<file path="src/rtl/rtlinf_act_unloader.sv">
// Read-back master for the RTLinf activation memories: for each selected memory it
// assigns the local port, reads an address window, streams the words out, then unassigns.
module rtlinf_act_unloader #(
    parameter int GROUP_SIZE           = 4,
    parameter int DATA_WIDTH           = 8,
    parameter int NUM_KERNELS          = 8,
    parameter int LOG_NUM_KERNELS      = 3,
    parameter int NUM_ACT_MEMORIES     = 8,
    parameter int LOG_NUM_ACT_MEMORIES = 3,
    parameter int LOG_MAX_ADDRESS      = 12,
    parameter int FIFO_DEPTH           = 4
) (
    input  logic                                 i_clk,
    input  logic                                 i_rst,
    input  logic                                 i_start,
    input  logic [NUM_ACT_MEMORIES-1:0]          i_mem_mask,
    input  logic [LOG_MAX_ADDRESS-1:0]           i_base_addr,
    input  logic [LOG_MAX_ADDRESS:0]             i_num_words,
    output logic                                 o_busy,
    output logic                                 o_done,
    output logic                                 o_protocol_err,
    output logic                                 o_cmd_act_assign,
    output logic                                 o_cmd_act_unassign,
    output logic [LOG_NUM_KERNELS:0]             o_cmd_act_read_port,
    output logic [LOG_NUM_KERNELS:0]             o_cmd_act_write_port,
    output logic [LOG_NUM_ACT_MEMORIES-1:0]      o_cmd_act_memory,
    output logic                                 o_act_read,
    output logic [LOG_MAX_ADDRESS-1:0]           o_act_read_addr,
    input  logic [GROUP_SIZE*DATA_WIDTH-1:0]     i_act_read_data,
    input  logic                                 i_act_read_valid,
    output logic                                 o_out_valid,
    input  logic                                 i_out_ready,
    output logic [GROUP_SIZE*DATA_WIDTH-1:0]     o_out_data,
    output logic [LOG_NUM_ACT_MEMORIES-1:0]      o_out_mem,
    output logic [LOG_MAX_ADDRESS-1:0]           o_out_addr,
    output logic                                 o_out_last
);

    localparam int WORD_W = GROUP_SIZE * DATA_WIDTH;
    localparam int PTR_W  = $clog2(FIFO_DEPTH);
    localparam int CNT_W  = PTR_W + 1;

    typedef enum logic [2:0] {
        S_IDLE, S_SCAN, S_ASSIGN, S_READ, S_DRAIN, S_UNASSIGN, S_FLUSH, S_DONE
    } state_t;

    typedef struct packed {
        logic [WORD_W-1:0]               data;
        logic [LOG_NUM_ACT_MEMORIES-1:0] mem;
        logic [LOG_MAX_ADDRESS-1:0]      addr;
        logic                            last;
    } entry_t;

    state_t                          r_state, w_next_state;
    logic [NUM_ACT_MEMORIES-1:0]     r_mask;
    logic [LOG_MAX_ADDRESS-1:0]      r_base;
    logic [LOG_MAX_ADDRESS:0]        r_num;
    logic [LOG_NUM_ACT_MEMORIES-1:0] r_mem;
    logic [LOG_MAX_ADDRESS:0]        r_issue_cnt;
    logic [LOG_MAX_ADDRESS:0]        r_resp_cnt;
    logic [CNT_W-1:0]                r_outstanding;
    logic [CNT_W-1:0]                r_count;
    logic [PTR_W-1:0]                r_wr_ptr;
    logic [PTR_W-1:0]                r_rd_ptr;
    logic                            r_protocol_err;
    entry_t                          r_fifo [FIFO_DEPTH];

    logic [LOG_NUM_ACT_MEMORIES-1:0] w_scan_mem;
    logic [NUM_ACT_MEMORIES-1:0]     w_cur_onehot;
    logic                            w_final_mem;
    logic                            w_act_read;
    logic                            w_issue_last;
    logic                            w_resp_accept;
    logic                            w_pop;
    entry_t                          w_push_entry;
    entry_t                          w_head;

    // Lowest set bit of the remaining mask picks the next memory.
    always_comb begin
        w_scan_mem = '0;
        for (int i = NUM_ACT_MEMORIES - 1; i >= 0; i--) begin
            if (r_mask[i]) w_scan_mem = LOG_NUM_ACT_MEMORIES'(i);
        end
    end

    assign w_cur_onehot  = NUM_ACT_MEMORIES'(1) << r_mem;
    assign w_final_mem   = (r_mask & ~w_cur_onehot) == '0;
    assign w_issue_last  = r_issue_cnt == r_num - (LOG_MAX_ADDRESS+1)'(1);
    assign w_resp_accept = i_act_read_valid && (r_outstanding != '0);
    assign w_pop         = o_out_valid && i_out_ready;
    // Slots count both in-flight reads and buffered words, so the FIFO can never overflow.
    assign w_act_read    = (r_state == S_READ) && (r_issue_cnt != r_num) &&
                           ((CNT_W+1)'(r_outstanding) + (CNT_W+1)'(r_count) < (CNT_W+1)'(FIFO_DEPTH));

    assign w_push_entry.data = i_act_read_data;
    assign w_push_entry.mem  = r_mem;
    assign w_push_entry.addr = r_base + r_resp_cnt[LOG_MAX_ADDRESS-1:0];
    assign w_push_entry.last = w_final_mem && (r_resp_cnt == r_num - (LOG_MAX_ADDRESS+1)'(1));

    always_ff @(posedge i_clk) begin
        if (i_rst) r_state <= S_IDLE;
        else       r_state <= w_next_state;
    end

    // NOTE: every combinational block assigns its outputs a default first so no latch is inferred.
    always_comb begin
        w_next_state = r_state;
        case (r_state)
            S_IDLE:     if (i_start) w_next_state = S_SCAN;
            S_SCAN:     w_next_state = (r_mask == '0 || r_num == '0) ? S_FLUSH : S_ASSIGN;
            S_ASSIGN:   w_next_state = S_READ;
            S_READ:     if (w_act_read && w_issue_last) w_next_state = S_DRAIN;
            S_DRAIN:    if (r_outstanding == '0) w_next_state = S_UNASSIGN;
            S_UNASSIGN: w_next_state = S_SCAN;
            S_FLUSH:    if (r_count == '0) w_next_state = S_DONE;
            S_DONE:     w_next_state = S_IDLE;
            default:    w_next_state = S_IDLE;
        endcase
    end

    always_comb begin
        o_busy             = r_state != S_IDLE;
        o_done             = r_state == S_DONE;
        o_cmd_act_assign   = r_state == S_ASSIGN;
        o_cmd_act_unassign = r_state == S_UNASSIGN;
        o_act_read         = w_act_read;
    end

    // NOTE: sequential state uses non-blocking assignments so every register samples pre-edge values.
    always_ff @(posedge i_clk) begin
        if (i_rst) begin
            r_mask         <= '0;
            r_base         <= '0;
            r_num          <= '0;
            r_mem          <= '0;
            r_issue_cnt    <= '0;
            r_resp_cnt     <= '0;
            r_outstanding  <= '0;
            r_count        <= '0;
            r_wr_ptr       <= '0;
            r_rd_ptr       <= '0;
            r_protocol_err <= 1'b0;
        end else begin
            if (r_state == S_IDLE && i_start) begin
                r_mask <= i_mem_mask;
                r_base <= i_base_addr;
                r_num  <= i_num_words;
            end
            if (r_state == S_SCAN) begin
                r_mem       <= w_scan_mem;
                r_issue_cnt <= '0;
                r_resp_cnt  <= '0;
            end
            if (w_act_read)    r_issue_cnt <= r_issue_cnt + (LOG_MAX_ADDRESS+1)'(1);
            if (w_resp_accept) r_resp_cnt  <= r_resp_cnt + (LOG_MAX_ADDRESS+1)'(1);
            if (r_state == S_UNASSIGN) r_mask <= r_mask & ~w_cur_onehot;
            r_outstanding <= r_outstanding + CNT_W'(w_act_read) - CNT_W'(w_resp_accept);
            r_count       <= r_count + CNT_W'(w_resp_accept) - CNT_W'(w_pop);
            if (w_resp_accept) r_wr_ptr <= r_wr_ptr + PTR_W'(1);
            if (w_pop)         r_rd_ptr <= r_rd_ptr + PTR_W'(1);
            if (i_act_read_valid && r_outstanding == '0) r_protocol_err <= 1'b1;
        end
    end

    // NOTE: FIFO storage is not reset; occupancy is tracked by r_count and the head is gated by out_valid.
    always_ff @(posedge i_clk) begin
        if (w_resp_accept) r_fifo[r_wr_ptr] <= w_push_entry;
    end

    assign w_head               = r_fifo[r_rd_ptr];
    assign o_out_valid          = r_count != '0;
    assign o_out_data           = o_out_valid ? w_head.data : '0;
    assign o_out_mem            = o_out_valid ? w_head.mem  : '0;
    assign o_out_addr           = o_out_valid ? w_head.addr : '0;
    assign o_out_last           = o_out_valid && w_head.last;
    assign o_protocol_err       = r_protocol_err;
    assign o_cmd_act_memory     = r_mem;
    assign o_cmd_act_read_port  = (LOG_NUM_KERNELS+1)'(NUM_KERNELS);
    assign o_cmd_act_write_port = (LOG_NUM_KERNELS+1)'(NUM_KERNELS);
    assign o_act_read_addr      = r_base + r_issue_cnt[LOG_MAX_ADDRESS-1:0];

endmodule

</file>
<file path="config.mk">
export PLATFORM = ihp-sg13g2
export DESIGN_NAME = rtlinf_act_unloader
export DESIGN_NICKNAME = d
export VERILOG_FILES = /design/src/rtl/rtlinf_act_unloader.sv
export SDC_FILE = /design/constraint.sdc
export NUM_CORES = 1
export LEC_CHECK = 0
export BUFFER_PORTS_ARGS = -buffer_cell sg13g2_buf_4
export CORE_MARGIN = 20
export CORE_UTILIZATION = 23
export DETAILED_ROUTE_END_ITERATION = 6
export GPL_TIMING_DRIVEN = 0
export SYNTH_ARGS = -nofsm -noshare
export SYNTH_HDL_FRONTEND = slang
export SYNTH_SLANG_ARGS = --single-unit
</file>
<file path="constraint.sdc">
create_clock -name i_clk -period 1.85 [get_ports i_clk]
set_input_delay 0.185 -clock i_clk [delete_from_list [all_inputs] [get_ports i_clk]]
set_output_delay 0.185 -clock i_clk [all_outputs]
set_load 0.05 [all_outputs]
</file>
<file path="ihp-sg13g2_excerpts/config.mk">
# From ihp-sg13g2/config.mk (excerpt)
# A value set with ?= is a default, which the design's own settings replace.
export DONT_USE_CELLS += \
sg13g2_lgcp_1 \
sg13g2_sighold \
sg13g2_slgcp_1 \
sg13g2_dfrbp_2
export MIN_ROUTING_LAYER    ?= Metal2
export MAX_ROUTING_LAYER    ?= Metal5
</file>
<file path="ihp-sg13g2_excerpts/tech.lef">
# From ihp-sg13g2/lef/sg13g2_tech.lef (excerpt)
LAYER Metal1
  TYPE ROUTING ;
  DIRECTION HORIZONTAL ;
  PITCH 0.42 ;
  WIDTH 0.16 ;
END Metal1
LAYER Metal2
  TYPE ROUTING ;
  DIRECTION VERTICAL ;
  PITCH 0.48 ;
  WIDTH 0.20 ;
END Metal2
LAYER Metal3
  TYPE ROUTING ;
  DIRECTION HORIZONTAL ;
  PITCH 0.42 ;
  WIDTH 0.20 ;
END Metal3
LAYER Metal4
  TYPE ROUTING ;
  DIRECTION VERTICAL ;
  PITCH 0.48 ;
  WIDTH 0.20 ;
END Metal4
LAYER Metal5
  TYPE ROUTING ;
  DIRECTION HORIZONTAL ;
  PITCH 0.42 ;
  WIDTH 0.20 ;
END Metal5
# From ihp-sg13g2/lef/sg13g2_stdcell.lef (excerpt)
SITE CoreSite
  CLASS CORE ;
  SIZE 0.48 BY 3.78 ;
END CoreSite
</file>
<file path="ihp-sg13g2_excerpts/setRC.tcl">
# From ihp-sg13g2/setRC.tcl (excerpt)
# kohm/um and pF/um, for estimates until the routed wires are extracted.
set_layer_rc -layer Metal2 -resistance 2.53519E-03 -capacitance 1.69121E-04
set_layer_rc -layer Metal3 -resistance 1.54329E-03 -capacitance 1.82832E-04
set_layer_rc -layer Metal4 -resistance 6.31424E-04 -capacitance 1.66454E-04
set_layer_rc -layer Metal5 -resistance 6.84051E-04 -capacitance 8.57431E-05
set_wire_rc -signal -resistance 2.07259E-03 -capacitance 1.73072E-04
set_wire_rc -clock -resistance 2.48603E-03 -capacitance 1.44812E-04
</file>
<file path="ihp-sg13g2_excerpts/cells.lib">
/* An excerpt, not the whole library; the values are those that the flow read. It holds, for a
   selection of cell families, the type with the most total area after synthesis of the first run.
   It also covers part of the worst setup path after layout of the first run. Delay tables are given
   for some arcs of that path, cut to the rows and columns near its slews and loads. Further tables
   are examples, with their first few index points only. Other cells, attributes and tables are
   omitted. */
/* ihp-sg13g2/lib/sg13g2_stdcell_typ_1p20V_25C.lib */
library (sg13g2_stdcell_typ_1p20V_25C) {
  delay_model : table_lookup;
  capacitive_load_unit (1,pf);
  leakage_power_unit : "1pW";
  time_unit : "1ns";
  voltage_unit : "1V";
  nom_temperature : 25;
  nom_voltage : 1.2;
  operating_conditions (sg13g2_stdcell_typ_1p20V_25C) {
    process : 1;
    temperature : 25;
    voltage : 1.2;
  }
  lu_table_template (TIMING_DELAY_7x7ds1) {
    variable_1 : input_net_transition;
    variable_2 : total_output_net_capacitance;
  }
  power_lut_template (passive_POWER_7x1ds1) {
    variable_1 : input_transition_time;
  }
  cell (sg13g2_a21oi_2) {
    area : 14.5152;
    pin (Y) {
      direction : "output";
      function : "!((A1*A2)+B1)";
      timing () {
        related_pin : "A2";
        timing_sense : negative_unate;
        timing_type : combinational;
        cell_rise (TIMING_DELAY_7x7ds1) {
          index_1 ("0.0186, 0.0966");
          index_2 ("0.001, 0.0468, 0.078");
          values ( \
            "0.0509954, 0.185723, 0.276053", \
            "0.0785486, 0.218856, 0.309313" \
          );
        }
      }
    }
    pin (A1) {
      direction : "input";
      capacitance : 0.00581304;
    }
    pin (A2) {
      direction : "input";
      capacitance : 0.00608028;
    }
    pin (B1) {
      direction : "input";
      capacitance : 0.00564011;
    }
  }
  cell (sg13g2_buf_8) {
    area : 23.5872;
    pin (X) {
      direction : "output";
      function : "A";
      timing () {
        related_pin : "A";
        timing_sense : positive_unate;
        timing_type : combinational;
        cell_fall (TIMING_DELAY_7x7ds1) {
          index_1 ("0.0186, 0.0966");
          index_2 ("0.001, 0.1872, 0.312");
          values ( \
            "0.0630408, 0.128584, 0.164302", \
            "0.100198, 0.166951, 0.202729" \
          );
        }
      }
    }
    pin (A) {
      direction : "input";
      capacitance : 0.00856578;
    }
  }
  cell (sg13g2_dfrbpq_1) {
    area : 48.9888;
    cell_leakage_power : 510.516;
    pin (Q) {
      direction : "output";
      function : "IQ";
    }
    pin (CLK) {
      direction : "input";
      capacitance : 0.00276968;
      internal_power () {
        rise_power (passive_POWER_7x1ds1) {
          index_1 ("0.0186, 0.0966");
          values ( \
            "0.0110468, 0.0106605" \
          );
        }
      }
    }
    pin (D) {
      direction : "input";
      capacitance : 0.00141962;
    }
    pin (RESET_B) {
      direction : "input";
      capacitance : 0.00508666;
    }
    ff (IQ,IQN) {
      clear : "RESET_B'";
      clocked_on : "CLK";
      next_state : "D";
    }
  }
  cell (sg13g2_dfrbpq_2) {
    area : 50.8032;
    pin (Q) {
      direction : "output";
      function : "IQ";
      timing () {
        related_pin : "CLK";
        timing_sense : non_unate;
        timing_type : rising_edge;
        cell_fall (TIMING_DELAY_7x7ds1) {
          index_1 ("0.0186, 0.0966, 0.174");
          index_2 ("0.001, 0.0468");
          values ( \
            "0.166796, 0.229169", \
            "0.204373, 0.266674", \
            "0.229688, 0.291984" \
          );
        }
      }
    }
    pin (CLK) {
      direction : "input";
      capacitance : 0.00277906;
    }
    pin (D) {
      direction : "input";
      capacitance : 0.00142328;
    }
    pin (RESET_B) {
      direction : "input";
      capacitance : 0.00513072;
    }
    ff (IQ,IQN) {
      clear : "RESET_B'";
      clocked_on : "CLK";
      next_state : "D";
    }
  }
  cell (sg13g2_mux2_1) {
    area : 18.144;
    cell_leakage_power : 246.339;
    pin (X) {
      direction : "output";
      function : "(!S*A0)+(S*A1)";
    }
    pin (A0) {
      direction : "input";
      capacitance : 0.00278055;
    }
    pin (A1) {
      direction : "input";
      capacitance : 0.00288461;
    }
    pin (S) {
      direction : "input";
      capacitance : 0.00505031;
    }
  }
  cell (sg13g2_nand2_1) {
    area : 7.2576;
    cell_leakage_power : 81.2456;
    pin (Y) {
      direction : "output";
      function : "!(A*B)";
    }
    pin (A) {
      direction : "input";
      capacitance : 0.00288593;
    }
    pin (B) {
      direction : "input";
      capacitance : 0.00297812;
    }
  }
  cell (sg13g2_o21ai_1) {
    area : 9.072;
    cell_leakage_power : 126.64;
    pin (Y) {
      direction : "output";
      function : "!((A1+A2)*B1)";
      timing () {
        related_pin : "A1";
        timing_sense : negative_unate;
        timing_type : combinational;
        cell_fall (TIMING_DELAY_7x7ds1) {
          index_1 ("0.0186, 0.0966");
          index_2 ("0.001, 0.0234");
          values ( \
            "0.0463427, 0.141384", \
            "0.0732122, 0.176555" \
          );
        }
      }
    }
    pin (A1) {
      direction : "input";
      capacitance : 0.00337155;
    }
    pin (A2) {
      direction : "input";
      capacitance : 0.0033406;
    }
    pin (B1) {
      direction : "input";
      capacitance : 0.00320963;
    }
  }
}
</file>
[The excerpt's cells in the synthesized netlist of the first run]
Cells by type
  dfrbpq_1: number 270, area of all instances 13227.0 um2
  mux2_1: number 137, area of all instances 2485.7 um2
  nand2_1: number 159, area of all instances 1154.0 um2
  o21ai_1: number 119, area of all instances 1079.6 um2
  buf_8: number 4, area of all instances 94.3 um2
  a21oi_2: number 1, area of all instances 14.5 um2
  other types (31): number 739, area of all instances 8408.8 um2
  total: number 1429, area of all instances 26463.9 um2

[Cell delays on the worst setup path of the routed design of the first run]
With extracted wires. A load is pins plus wire; the timer also models wire resistance, so a delay can differ from the table's value at that load.
Start of the path
  path type: register -> output
  launch clock arrival: 0.2718 ns
Arc by arc
  dfrbpq_2: arc CLK->Q, edges rise->fall, wire delay to the input 0.0000 ns, input transition 0.0241 ns, fanout 2, load capacitance 0.0135 pF, cell delay 0.1864 ns
  buf_8: arc A->X, edges fall->fall, wire delay to the input 0.0001 ns, input transition 0.0339 ns, fanout 2, load capacitance 0.0207 pF, cell delay 0.0772 ns
  and2_2: arc A->X, edges fall->fall, wire delay to the input 0.0004 ns, input transition 0.0235 ns, fanout 2, load capacitance 0.0097 pF, cell delay 0.0843 ns
  a221oi_1: arc B2->Y, edges fall->rise, wire delay to the input 0.0001 ns, input transition 0.0305 ns, fanout 1, load capacitance 0.0032 pF, cell delay 0.1314 ns
  buf_2: arc A->X, edges rise->rise, wire delay to the input 0.0000 ns, input transition 0.1102 ns, fanout 4, load capacitance 0.0242 pF, cell delay 0.1338 ns
  o21ai_1: arc A1->Y, edges rise->fall, wire delay to the input 0.0004 ns, input transition 0.0610 ns, fanout 1, load capacitance 0.0035 pF, cell delay 0.0722 ns
  a21o_1: arc A2->X, edges fall->fall, wire delay to the input 0.0000 ns, input transition 0.0443 ns, fanout 2, load capacitance 0.0105 pF, cell delay 0.1381 ns
  and2_1: arc A->X, edges fall->fall, wire delay to the input 0.0001 ns, input transition 0.0481 ns, fanout 2, load capacitance 0.0072 pF, cell delay 0.0845 ns
  o21ai_1: arc A1->Y, edges fall->rise, wire delay to the input 0.0001 ns, input transition 0.0330 ns, fanout 3, load capacitance 0.0098 pF, cell delay 0.1341 ns
  nand2_1: arc B->Y, edges rise->fall, wire delay to the input 0.0000 ns, input transition 0.1287 ns, fanout 1, load capacitance 0.0075 pF, cell delay 0.0981 ns
  a21oi_2: arc A2->Y, edges fall->rise, wire delay to the input 0.0001 ns, input transition 0.0651 ns, fanout 1, load capacitance 0.0076 pF, cell delay 0.0873 ns
  xnor2_1: arc A->Y, edges rise->rise, wire delay to the input 0.0001 ns, input transition 0.0603 ns, fanout 1, load capacitance 0.0168 pF, cell delay 0.1635 ns
  buf_8: arc A->X, edges rise->rise, wire delay to the input 0.0004 ns, input transition 0.1662 ns, fanout 1, load capacitance 0.0526 pF, cell delay 0.1365 ns
At the end point
  data arrival time: 1.8020 ns
  required time: 1.6650 ns
  path slack: -0.1370 ns

==> results of run 1 <==
[synthesized netlist by cell type (all sizes together) (18+ instances only)]
library cell    n
xor2           21
dfrbpq        270
xnor2          57
nand3          28
inv            31
a22oi          24
nor2           80
o21ai         119
nor3           28
buf           154
mux2          137
nand2         159
or2            18
a21oi          80
and2           79
mux4           48
[state kept, by name, summed over array words and instances (netlist names), 3 cells and up, named ones only]
| register | flops |
|---|---|
| r_num | 13 |
| o_cmd_act_memory | 3 |
| r_fifo | 192 |
| r_mask | 8 |
| r_issue_cnt | 13 |
| r_base | 12 |
| r_state | 3 |
| r_outstanding | 3 |
| r_count | 3 |
| r_resp_cnt | 13 |
[repair_timing]
action	in CTS	in global routing
gates resized for setup	101	48
setup buffers	31	30
pin swaps	36	41
hold buffers	0	0
endpoints found under the setup margin	180	192
[report_power, final]
| group | switching [W] | internal, W | total, W |
|---|---|---|---|
| clock network | 0.00189 | 0.00385 | 0.00574 |
| registers | 0.000227 | 0.00879 | 0.00902 |
| logic | 0.00117 | 0.00125 | 0.00242 |
[metal layers]
metal | up-vias | share of wire | track usage
Metal2 | 5076 | 0.53 | 0.128
Metal5 | - | 0 | 0
Metal4 | 0 | 0.021 | 0.00144
Metal3 | 165 | 0.45 | 0.0902
Metal1 | 6075 | - | -
[stage by stage]
step | area, µm² | util | std cells | total power (W) | setup slack [ns]
after floorplan | 28500 | - | 1705 | 0.0107 | 0.0689
after global placement | 30500 | 0.267 | 1843 | 0.0113 | -0.261
after detailed placement | 31100 | 0.273 | 1935 | 0.0114 | -0.478
after CTS | 34000 | 0.298 | 2007 | 0.0172 | -0.220
after global routing | 34300 | 0.300 | 2024 | 0.0177 | -0.343
final | 34300 | 0.300 | 2024 | 0.0172 | -0.137
[cells by family after synthesis]
logic type / count (synthesis)
simple gates: 469
flops: 270
compound gates: 240
mux: 185
buf+inv: 185
xor+xnor: 78
other cells: 2
[worst min-delay path by stage]
stage,start,to,cells after the start
after floorplan,r_fifo[0][0],r_fifo[0][0],2
after global placement,r_fifo[2][5],r_fifo[2][5],2
after detailed placement,r_fifo[2][8],r_fifo[2][8],2
after CTS,i_base_addr[0],r_base[0],3
after global routing,i_num_words[9],r_num[9],3
final,i_base_addr[11],r_base[11],3
[critical path, delay by kind of cell (launching register included)]
family	cells	cell delay (ns)
compound gates	5	0.56
buf+inv	3	0.35
simple gates	3	0.26
flops	1	0.19
xor+xnor	1	0.16
[layout by cell type (no fill, tap or decap), types with 57 or more instances in the layout]
| cell | count |
|---|---|
| mux2_1 | 137 |
| tiehi | 272 |
| and2_1 | 73 |
| nand2_1 | 157 |
| buf_4 | 147 |
| dfrbpq_1 | 262 |
| o21ai_1 | 119 |
| a21oi_1 | 73 |
| xnor2_1 | 57 |
| buf_1 | 200 |
| nor2_1 | 78 |
[area by class of cell]
| class | instances | area, µm² |
|---|---|---|
| Fill cell | 7473 | 79700 |
| Sequential cell | 270 | 13200 |
| Multi-Input combinational cell | 972 | 11900 |
| Timing Repair Buffer | 288 | 3540 |
| Clock buffer | 49 | 2220 |
| Tie cell | 278 | 2020 |
| Buffer | 135 | 1160 |
| Inverter | 31 | 169 |
| Clock inverter | 1 | 7.26 |
==> results.cfg, run 1 <==
[status]
status = complete, but fails checks
violations = setup timing

[route]
wl_metal4_mm = 1.29
routed-wl-metal3_mm = 27.3
wl_per_cell_um = 30.1
route.vias.total = 11300
drcViolationCount = 0
dr.pass1.iters = 5
wirelength_mm = 60.9
viasPerCell = 5.59
drt-initial-drc-count = 523
drtAntennaViolNets = 0
routedLengthmetal2_mm = 32.3

[global_route]
grtUsageTotal = 0.0541
grt_max_degree = 9
grt_overflow = 0
grt_antenna_before_repair = 0
grt_first_pass_wirelength_mm = 88.7
grt_pass1_vias = 11900

[setup_path]
r2r_end = r_fifo[1][12]
crit_chain = buf_8 -> and2_2 -> a221oi_1 -> buf_2 -> o21ai_1 -> a21o_1 -> and2_1 -> o21ai_1 -> nand2_1 -> a21oi_2 -> xnor2_1 -> buf_8
slowest_stage = dfrbpq_2
critPathMaxFanout = 4
startpoint = r_issue_cnt[0]
crit_arrival_ns = 1.80
reg2reg_from = r_resp_cnt[0]
cp_slowest_stage_delay_ns = 0.19
endpoint_kind = output port
setup.worst_path.start_class = register
critical_path.endpoint = o_act_read_addr[8]
crit_type = reg -> out
regToRegSetupSlack_ns = -0.01
r2r_cells = 13
critPathRequiredTime_ns = 1.66

[synthesis]
synth-simple-area-share = 0.152
synth-compound-area-share = 0.0870
synth_xor_area_frac = 0.0428
ys_seq_area_frac = 0.500
synth.avg_cell_area_um2 = 18.5
syn_inst = 1429
yosysTopAreaCell = dfrbpq_1
synth_comb_area_leader = multiplexers
synthFlopType = dfrbpq_1
synthTopCellsByArea = dfrbpq_1 50%, mux2_1 9.4%, mux4_1 6.9%
synth_cell_types = 37
muxShareOfSynthArea = 0.163
ys_ff_latch = 270
syn_area_um2 = 26500
synth_top_area_share = 0.500
yosysWarnings = 1

[floorplanning]
initial_core_util = 0.232
io_pins = 148
rows = 89
core_area_um2 = 114000
taps = 0
fp.dieH_um = 379
fp.dieW_um = 379
die-area_um2 = 144000

[power]
p_per_area_nw_per_um2 = 501
vdd_drop_max_uv = 11500
p_leak_nw = 5200

[clock_network]
cts_buffers = 43
clkLatencyLatePin_ns = 0.28
h-tree-depth = 3
cts_buffer_depth = 3
clock_sinks = 270
tritoncts = done
cts_root_buf = buf_16
clk_pin_slew_ns = 0.02

[timing]
finalMaxSlewViolations = 0
worst_pin_slew_ns = 0.365
setup_slack_ns = -0.137
finalCritPeriodShare = 1.07
tns_ns = -0.527
timing.final.crit_period_ns = 1.99
hold_slack_ns = 0.0791
slew_headroom = 0.854
rsz0062_at_grt = true
fin_skew_ns = 0.00809
hold_viol = 0
fmax_mhz = 503
setup_viol = 9
fanout_violations = 0

[job]
maxCapViolCount = 0

[hold_path]
hold_class = in -> reg

[cells_and_area]
syn2layout_area_growth_pct = 29.4
drive_gt1_frac = 0.155
antenna_cells = 0
final_nets = 2089

[placed_design]
port_buffers = 138
hpwl_mm = 47.5
routabilityCongestion = 0.480
No activity file was read; power rests on OpenSTA's default activity.
==> inputs of run 2 (changes only) <==
- ABC_AREA: unset -> 1
==> run 2 against run 1 <==
Compared with the run above: sequential power up 23%; the run still ends with setup timing unresolved; critical path depth is 7 higher; clock power about the same; global-route usage rose by 0.76 points; hold slack better by 0.00083 ns; sequential share of layout area down 0.41 points; via count up 19%; power is 54% higher; cell count increased by 22%; highest routed layer is now Metal5; critical path type unchanged.
==> results.cfg, run 2 <==
[status]
status = complete, but fails checks
violations = setup timing

[hold_path]
hold_end = r_fifo[2][24]
hold_start = i_act_read_data[8]
hold_depth = 3
hold_class = in -> reg

[setup_path]
setup.worst_path.start_class = register
path_buf_inv = 2
crit_chain = xor2_1 -> nand2_2 -> o21ai_1 -> nand2_1 -> nand2_2 -> nand2_2 -> nand2_2 -> nand2_2 -> nand3_1 -> nand3_1 -> buf_1 -> nand2_2 -> nand2_2 -> nand2b_1 -> nand2_2 -> nand2b_1 -> nand2_2 -> xnor2_1 -> buf_8
cp_slowest_stage_delay_ns = 0.20
r2r_end = r_fifo[1][0]
worst_path_most_repeated_cell = nand2_2
crit_arrival_ns = 1.95
critPathMaxFanout = 4
endpoint_kind = output port
crit_family = simple AND/OR/NAND/NOR gates
critical_path_depth = 19
crit_type = reg -> out
critPathRequiredTime_ns = 1.66
r2r_cells = 17
reg2reg_from = r_num[0]
regToRegSetupSlack_ns = 0.06
slowest_stage = dfrbpq_2

[cells_and_area]
final_cell_mix = 272 x tiehi, 267 x a21oi_1, 261 x dfrbpq_1, 239 x buf_1, 191 x inv_1
final_nets = 2527
drive_gt1_frac = 0.155
fin_cells = 2462
fillers = 7510
final_common_cell = tiehi
antenna_cells = 0
syn2layout_area_growth_pct = 31.8
top_register = r_fifo
largest_reg_flops = 192

[synthesis]
syn_inst = 1822
ys_ff_latch = 270
syn_area_um2 = 26300
yosysMostFrequentCell = a21oi_1
synth-compound-area-share = 0.168
synth_comb_area_leader = simple AND/OR/NAND/NOR gates
synth_xor_area_frac = 0.0337
synth.avg_cell_area_um2 = 14.4
yosysTopAreaCell = dfrbpq_1
synth_cell_types = 31
synth_common_cells = 294 x a21oi_1, 270 x dfrbpq_1, 206 x inv_1
synth-simple-area-share = 0.206
yosysWarnings = 1
synthTopCellsByArea = dfrbpq_1 50%, a21oi_1 10%, nand2_1 5.6%
ys_seq_area_frac = 0.503
synth_top_area_share = 0.503
synthFlopType = dfrbpq_1
muxShareOfSynthArea = 0.00552

[global_route]
grt_pass1_vias = 13800
grt_antenna_before_repair = 0
grt_overflow = 0
grt_max_degree = 9
grt_first_pass_wirelength_mm = 101
grtUsageTotal = 0.0617

[floorplanning]
initial_core_util = 0.234
fp.dieW_um = 378
rows = 88
taps = 0
core_area_um2 = 112000
die-area_um2 = 143000
io_pins = 148
fp.dieH_um = 378

[route]
routed-wl-metal3_mm = 33.3
drt-initial-drc-count = 641
drtAntennaViolNets = 0
viasPerCell = 5.49
route.vias.total = 13500
wirelength_mm = 69.0
wl_per_cell_um = 28.0
routedLengthmetal2_mm = 33.9
wl_metal4_mm = 1.84
dr.pass1.iters = 5
drcViolationCount = 0

[job]
maxCapViolCount = 0

[clock_network]
clk_pin_slew_ns = 0.03
cts_buffer_depth = 3
cts_root_buf = buf_16
clock_sinks = 270
tritoncts = done
clkLatencyLatePin_ns = 0.27
cts_buffers = 43
h-tree-depth = 3
cts_hold_buf = 0

[timing]
finalCritPeriodShare = 1.16
worst_pin_slew_ns = 0.302
slew_headroom = 0.880
fanout_violations = 0
finalMaxSlewViolations = 0
timing.final.crit_period_ns = 2.14
hold_viol = 0
fmax_mhz = 468
fin_skew_ns = 0.0114
setup_viol = 7
rsz0062_at_grt = true
setup_slack_ns = -0.288

[power]
p_per_area_nw_per_um2 = 763
vdd_drop_max_uv = 28700
p_leak_nw = 5030
total_power_w = 0.0264

[placed_design]
hpwl_mm = 54.4
port_buffers = 138
routabilityCongestion = 0.514
place_inst = 2331
run 2: worst register-to-register path: stages, from the launching register on:
cell and delay [ns]:
dfrbpq_2 0.20, inv_4 0.03, nand2_2 0.06, nor2_2 0.07, nand3_1 0.08, buf_4 0.10
nor2_2 0.08, nand2_2 0.07, nor2_2 0.09, nand2_2 0.08, nor2_2 0.09, nand3_1 0.08
buf_4 0.11, xnor2_1 0.11, and2_1 0.10, nor3_2 0.08, nand2_2 0.12, o21ai_1 0.10
run 2: final cells by class:
cell class,instances,area [µm²],area share
plain buffers,124,978,0.0282
clock inverters,1,7.26,0.000210
clock buffers,49,2220,0.0642
multi-input cells,1208,11200,0.324
inverters,211,1200,0.0347
repair buffers,321,3760,0.108
flip-flops and latches,270,13200,0.382
tie cells,278,2020,0.0583
run 2: cell families (layout without fill, tap and decap cells):
kind of cell | Yosys count | after routing
and+or+nand+nor | 667 | 667
DFF | 270 | 270
AOI/OAI and AO/OA | 472 | 472
other | 2 | 278
muxes | 8 | 8
xor gates and xnor gates | 61 | 61
buffers and inverters | 342 | 706
run 2: what timing repair did:
item	in CTS	in global routing
pin swaps	16	42
gates resized for setup	101	102
gates cloned	0	0
setup buffers	53	41
endpoints found under the setup margin	205	183
run 2: how the worst max path moves through the flow:
stage / start / endpoint / slack [ns]
floorplan: r_base[0] / o_act_read_addr[11] / 0.12
global placement: o_cmd_act_memory[0] / r_fifo[3][0] / -0.33
detailed placement: r_outstanding[1] / r_fifo[3][45] / -0.67
CTS: r_issue_cnt[1] / o_act_read_addr[11] / -0.16
global route: r_issue_cnt[1] / o_act_read_addr[11] / -0.47
finish: r_issue_cnt[1] / o_act_read_addr[11] / -0.29
run 2: power breakdown:
| part | switching, W | internal, W |
|---|---|---|
| clock network | 0.00191 | 0.00385 |
| registers | 0.000661 | 0.0104 |
| logic | 0.00592 | 0.00364 |
run 2: routing by layer:
layer   global-route usage  share of wire
Metal5                   0        0.00032
Metal4            0.000265          0.027
Metal3               0.110           0.48
Metal2               0.139           0.49
run 2: through the flow:
step	setup WS (ns)	utilization	setup TNS, ns	hold WS (ns)	area (µm²)
floorplan	0.116	-	0	0.266	28300
global placement	-0.331	0.270	-7.14	0.278	30300
detailed placement	-0.666	0.276	-27.59	0.281	31000
CTS	-0.158	0.303	-0.620	0.0424	34000
global route	-0.471	0.309	-3.30	0.0203	34600
finish	-0.288	0.309	-1.34	0.0799	34600
==> inputs of run 3 (changes only) <==
- clock period: 1.85 -> 1.8 ns (I/O delays scaled with it)
==> run 3 against run 2 <==
Compared with the run above: the run still ends with setup timing unresolved; die area did not move; design area is 0.20% higher; largest cell class unchanged; highest routed layer unchanged; critical endpoint unchanged; sequential cell count did not move.
==> results.cfg, run 3 (synthesis results as in run 2) <==
[status]
status = complete, but fails checks
violations = setup timing

[global_route]
grtUsageTotal = 0.0618
grt_overflow = 0
grt_max_degree = 9
grt_antenna_before_repair = 0
grt_first_pass_wirelength_mm = 101
grt_pass1_vias = 13800

[cells_and_area]
largest_reg_flops = 192
final_area_um2 = 34700
drive_gt1_frac = 0.161
syn2layout_area_growth_pct = 32.0
fillers = 7524
final_nets = 2528
antenna_cells = 0
final_cell_mix = 272 x tiehi, 267 x a21oi_1, 258 x dfrbpq_1, 230 x buf_1, 190 x inv_1
final_common_cell = tiehi
top_register = r_fifo
fin_util = 0.309

[clock_network]
h-tree-depth = 3
cts_root_buf = buf_16
cts_buffer_depth = 3
cts_buffers = 43
clock_sinks = 270
clkLatencyLatePin_ns = 0.27
clk_pin_slew_ns = 0.03
tritoncts = done
cts_hold_buf = 0

[floorplanning]
rows = 88
fp.dieH_um = 378
fp.dieW_um = 378
die-area_um2 = 143000
io_pins = 148
core_area_um2 = 112000
initial_core_util = 0.234
taps = 0

[route]
drcViolationCount = 0
viasPerCell = 5.49
route.vias.total = 13500
drt-initial-drc-count = 726
dr.pass1.iters = 5
wirelength_mm = 69.4
drtAntennaViolNets = 0
wl_per_cell_um = 28.2

[job]
maxCapViolCount = 0

[timing]
hold_viol = 0
rsz0062_at_grt = true
tns_ns = -1.61
fin_skew_ns = 0.0126
fmax_mhz = 472
slew_headroom = 0.884
setup_slack_ns = -0.321
finalCritPeriodShare = 1.18
worst_pin_slew_ns = 0.290
setup_viol = 7
timing.final.crit_period_ns = 2.12
fanout_violations = 0
finalMaxSlewViolations = 0

[power]
vdd_drop_max_uv = 29600
p_per_area_nw_per_um2 = 783
p_leak_nw = 5030

[setup_path]
startpoint = r_issue_cnt[1]
endpoint_kind = output port
setup.worst_path.start_class = register
crit_arrival_ns = 1.94
critPathRequiredTime_ns = 1.62
reg2reg_from = r_num[1]
critPathMaxFanout = 4
crit_type = reg -> out

[placed_design]
post_dp_cell_area_um2 = 31000
routabilityCongestion = 0.514
port_buffers = 138
hpwl_mm = 54.4

[hold_path]
hold_class = in -> reg
hold_start = i_act_read_data[2]
run 3: cell count changes in the layout (fill, tap and decap cells not counted), sizes merged:
cell,change
buf,+1
run 3: layout make-up:
type                    count  area [µm²]  share of cell area
tie cells                 278        2020              0.0581
multi-input cells        1208       11200               0.323
flip-flops and latches    270       13200               0.382
repair buffers            323        3830               0.110
clock buffers              49        2220              0.0640
plain buffers             123         962              0.0277
clock inverters             1        7.26            0.000209
inverters                 211        1200              0.0347
run 3: worst paths after layout:
check	slack (ns)	endpoint	depth (start not counted)
hold reg to reg	0.28	r_fifo[0][0]	2
setup / recovery	-0.32	o_act_read_addr[11]	19
setup reg to reg	0.04	r_state[0]	15
hold / removal	0.07	r_fifo[2][18]	3
run 3: routing by layer:
layer | share of wire | vias up | routed length, µm | global-route usage
Metal5 | 0.00026 | - | 18 | 0
Metal4 | 0.023 | 6 | 1590 | 0.000235
Metal3 | 0.48 | 254 | 33400 | 0.110
Metal2 | 0.50 | 6138 | 34400 | 0.140
Metal1 | - | 7131 | - | -
run 3: worst max-delay path, cell delays in order, from the launching register on:
cell      delay, ns
dfrbpq_2       0.20
xor2_1         0.15
nand2_1        0.09
o21ai_1        0.08
nand2_1        0.11
nand2_2        0.06
nand2_2        0.05
nand2_2        0.04
nand2_2        0.06
nand3_1        0.07
nand3_1        0.10
buf_1          0.10
nand2_2        0.04
nand2_2        0.04
nand2b_1       0.07
nand2_2        0.06
nand2b_1       0.05
nand2_2        0.05
xnor2_1        0.13
buf_8          0.13
run 3: timing repair:
item	CTS	global route
pin swaps	21	45
setup buffers	58	38
resized for setup	126	97
setup endpoints to repair	212	185
run 3: report_power, final:
part,total [W],switching (W),internal (W)
Clock,0.00593,0.00197,0.00396
Sequential,0.0114,0.000680,0.0107
Combinational,0.00985,0.00609,0.00376
Total,0.0272,0.00874,0.0184
run 3: through the flow:
step | power (W) | std cells | setup slack, ns | hold WS [ns]
after floorplan | 0.0170 | 2098 | 0.0712 | 0.266
after global placement | 0.0201 | 2236 | -0.381 | 0.278
final | 0.0272 | 2463 | -0.321 | 0.0734
after detailed placement | 0.0204 | 2331 | -0.716 | 0.281
after global routing | 0.0285 | 2463 | -0.507 | 0.0153
after CTS | 0.0270 | 2434 | -0.203 | 0.0374
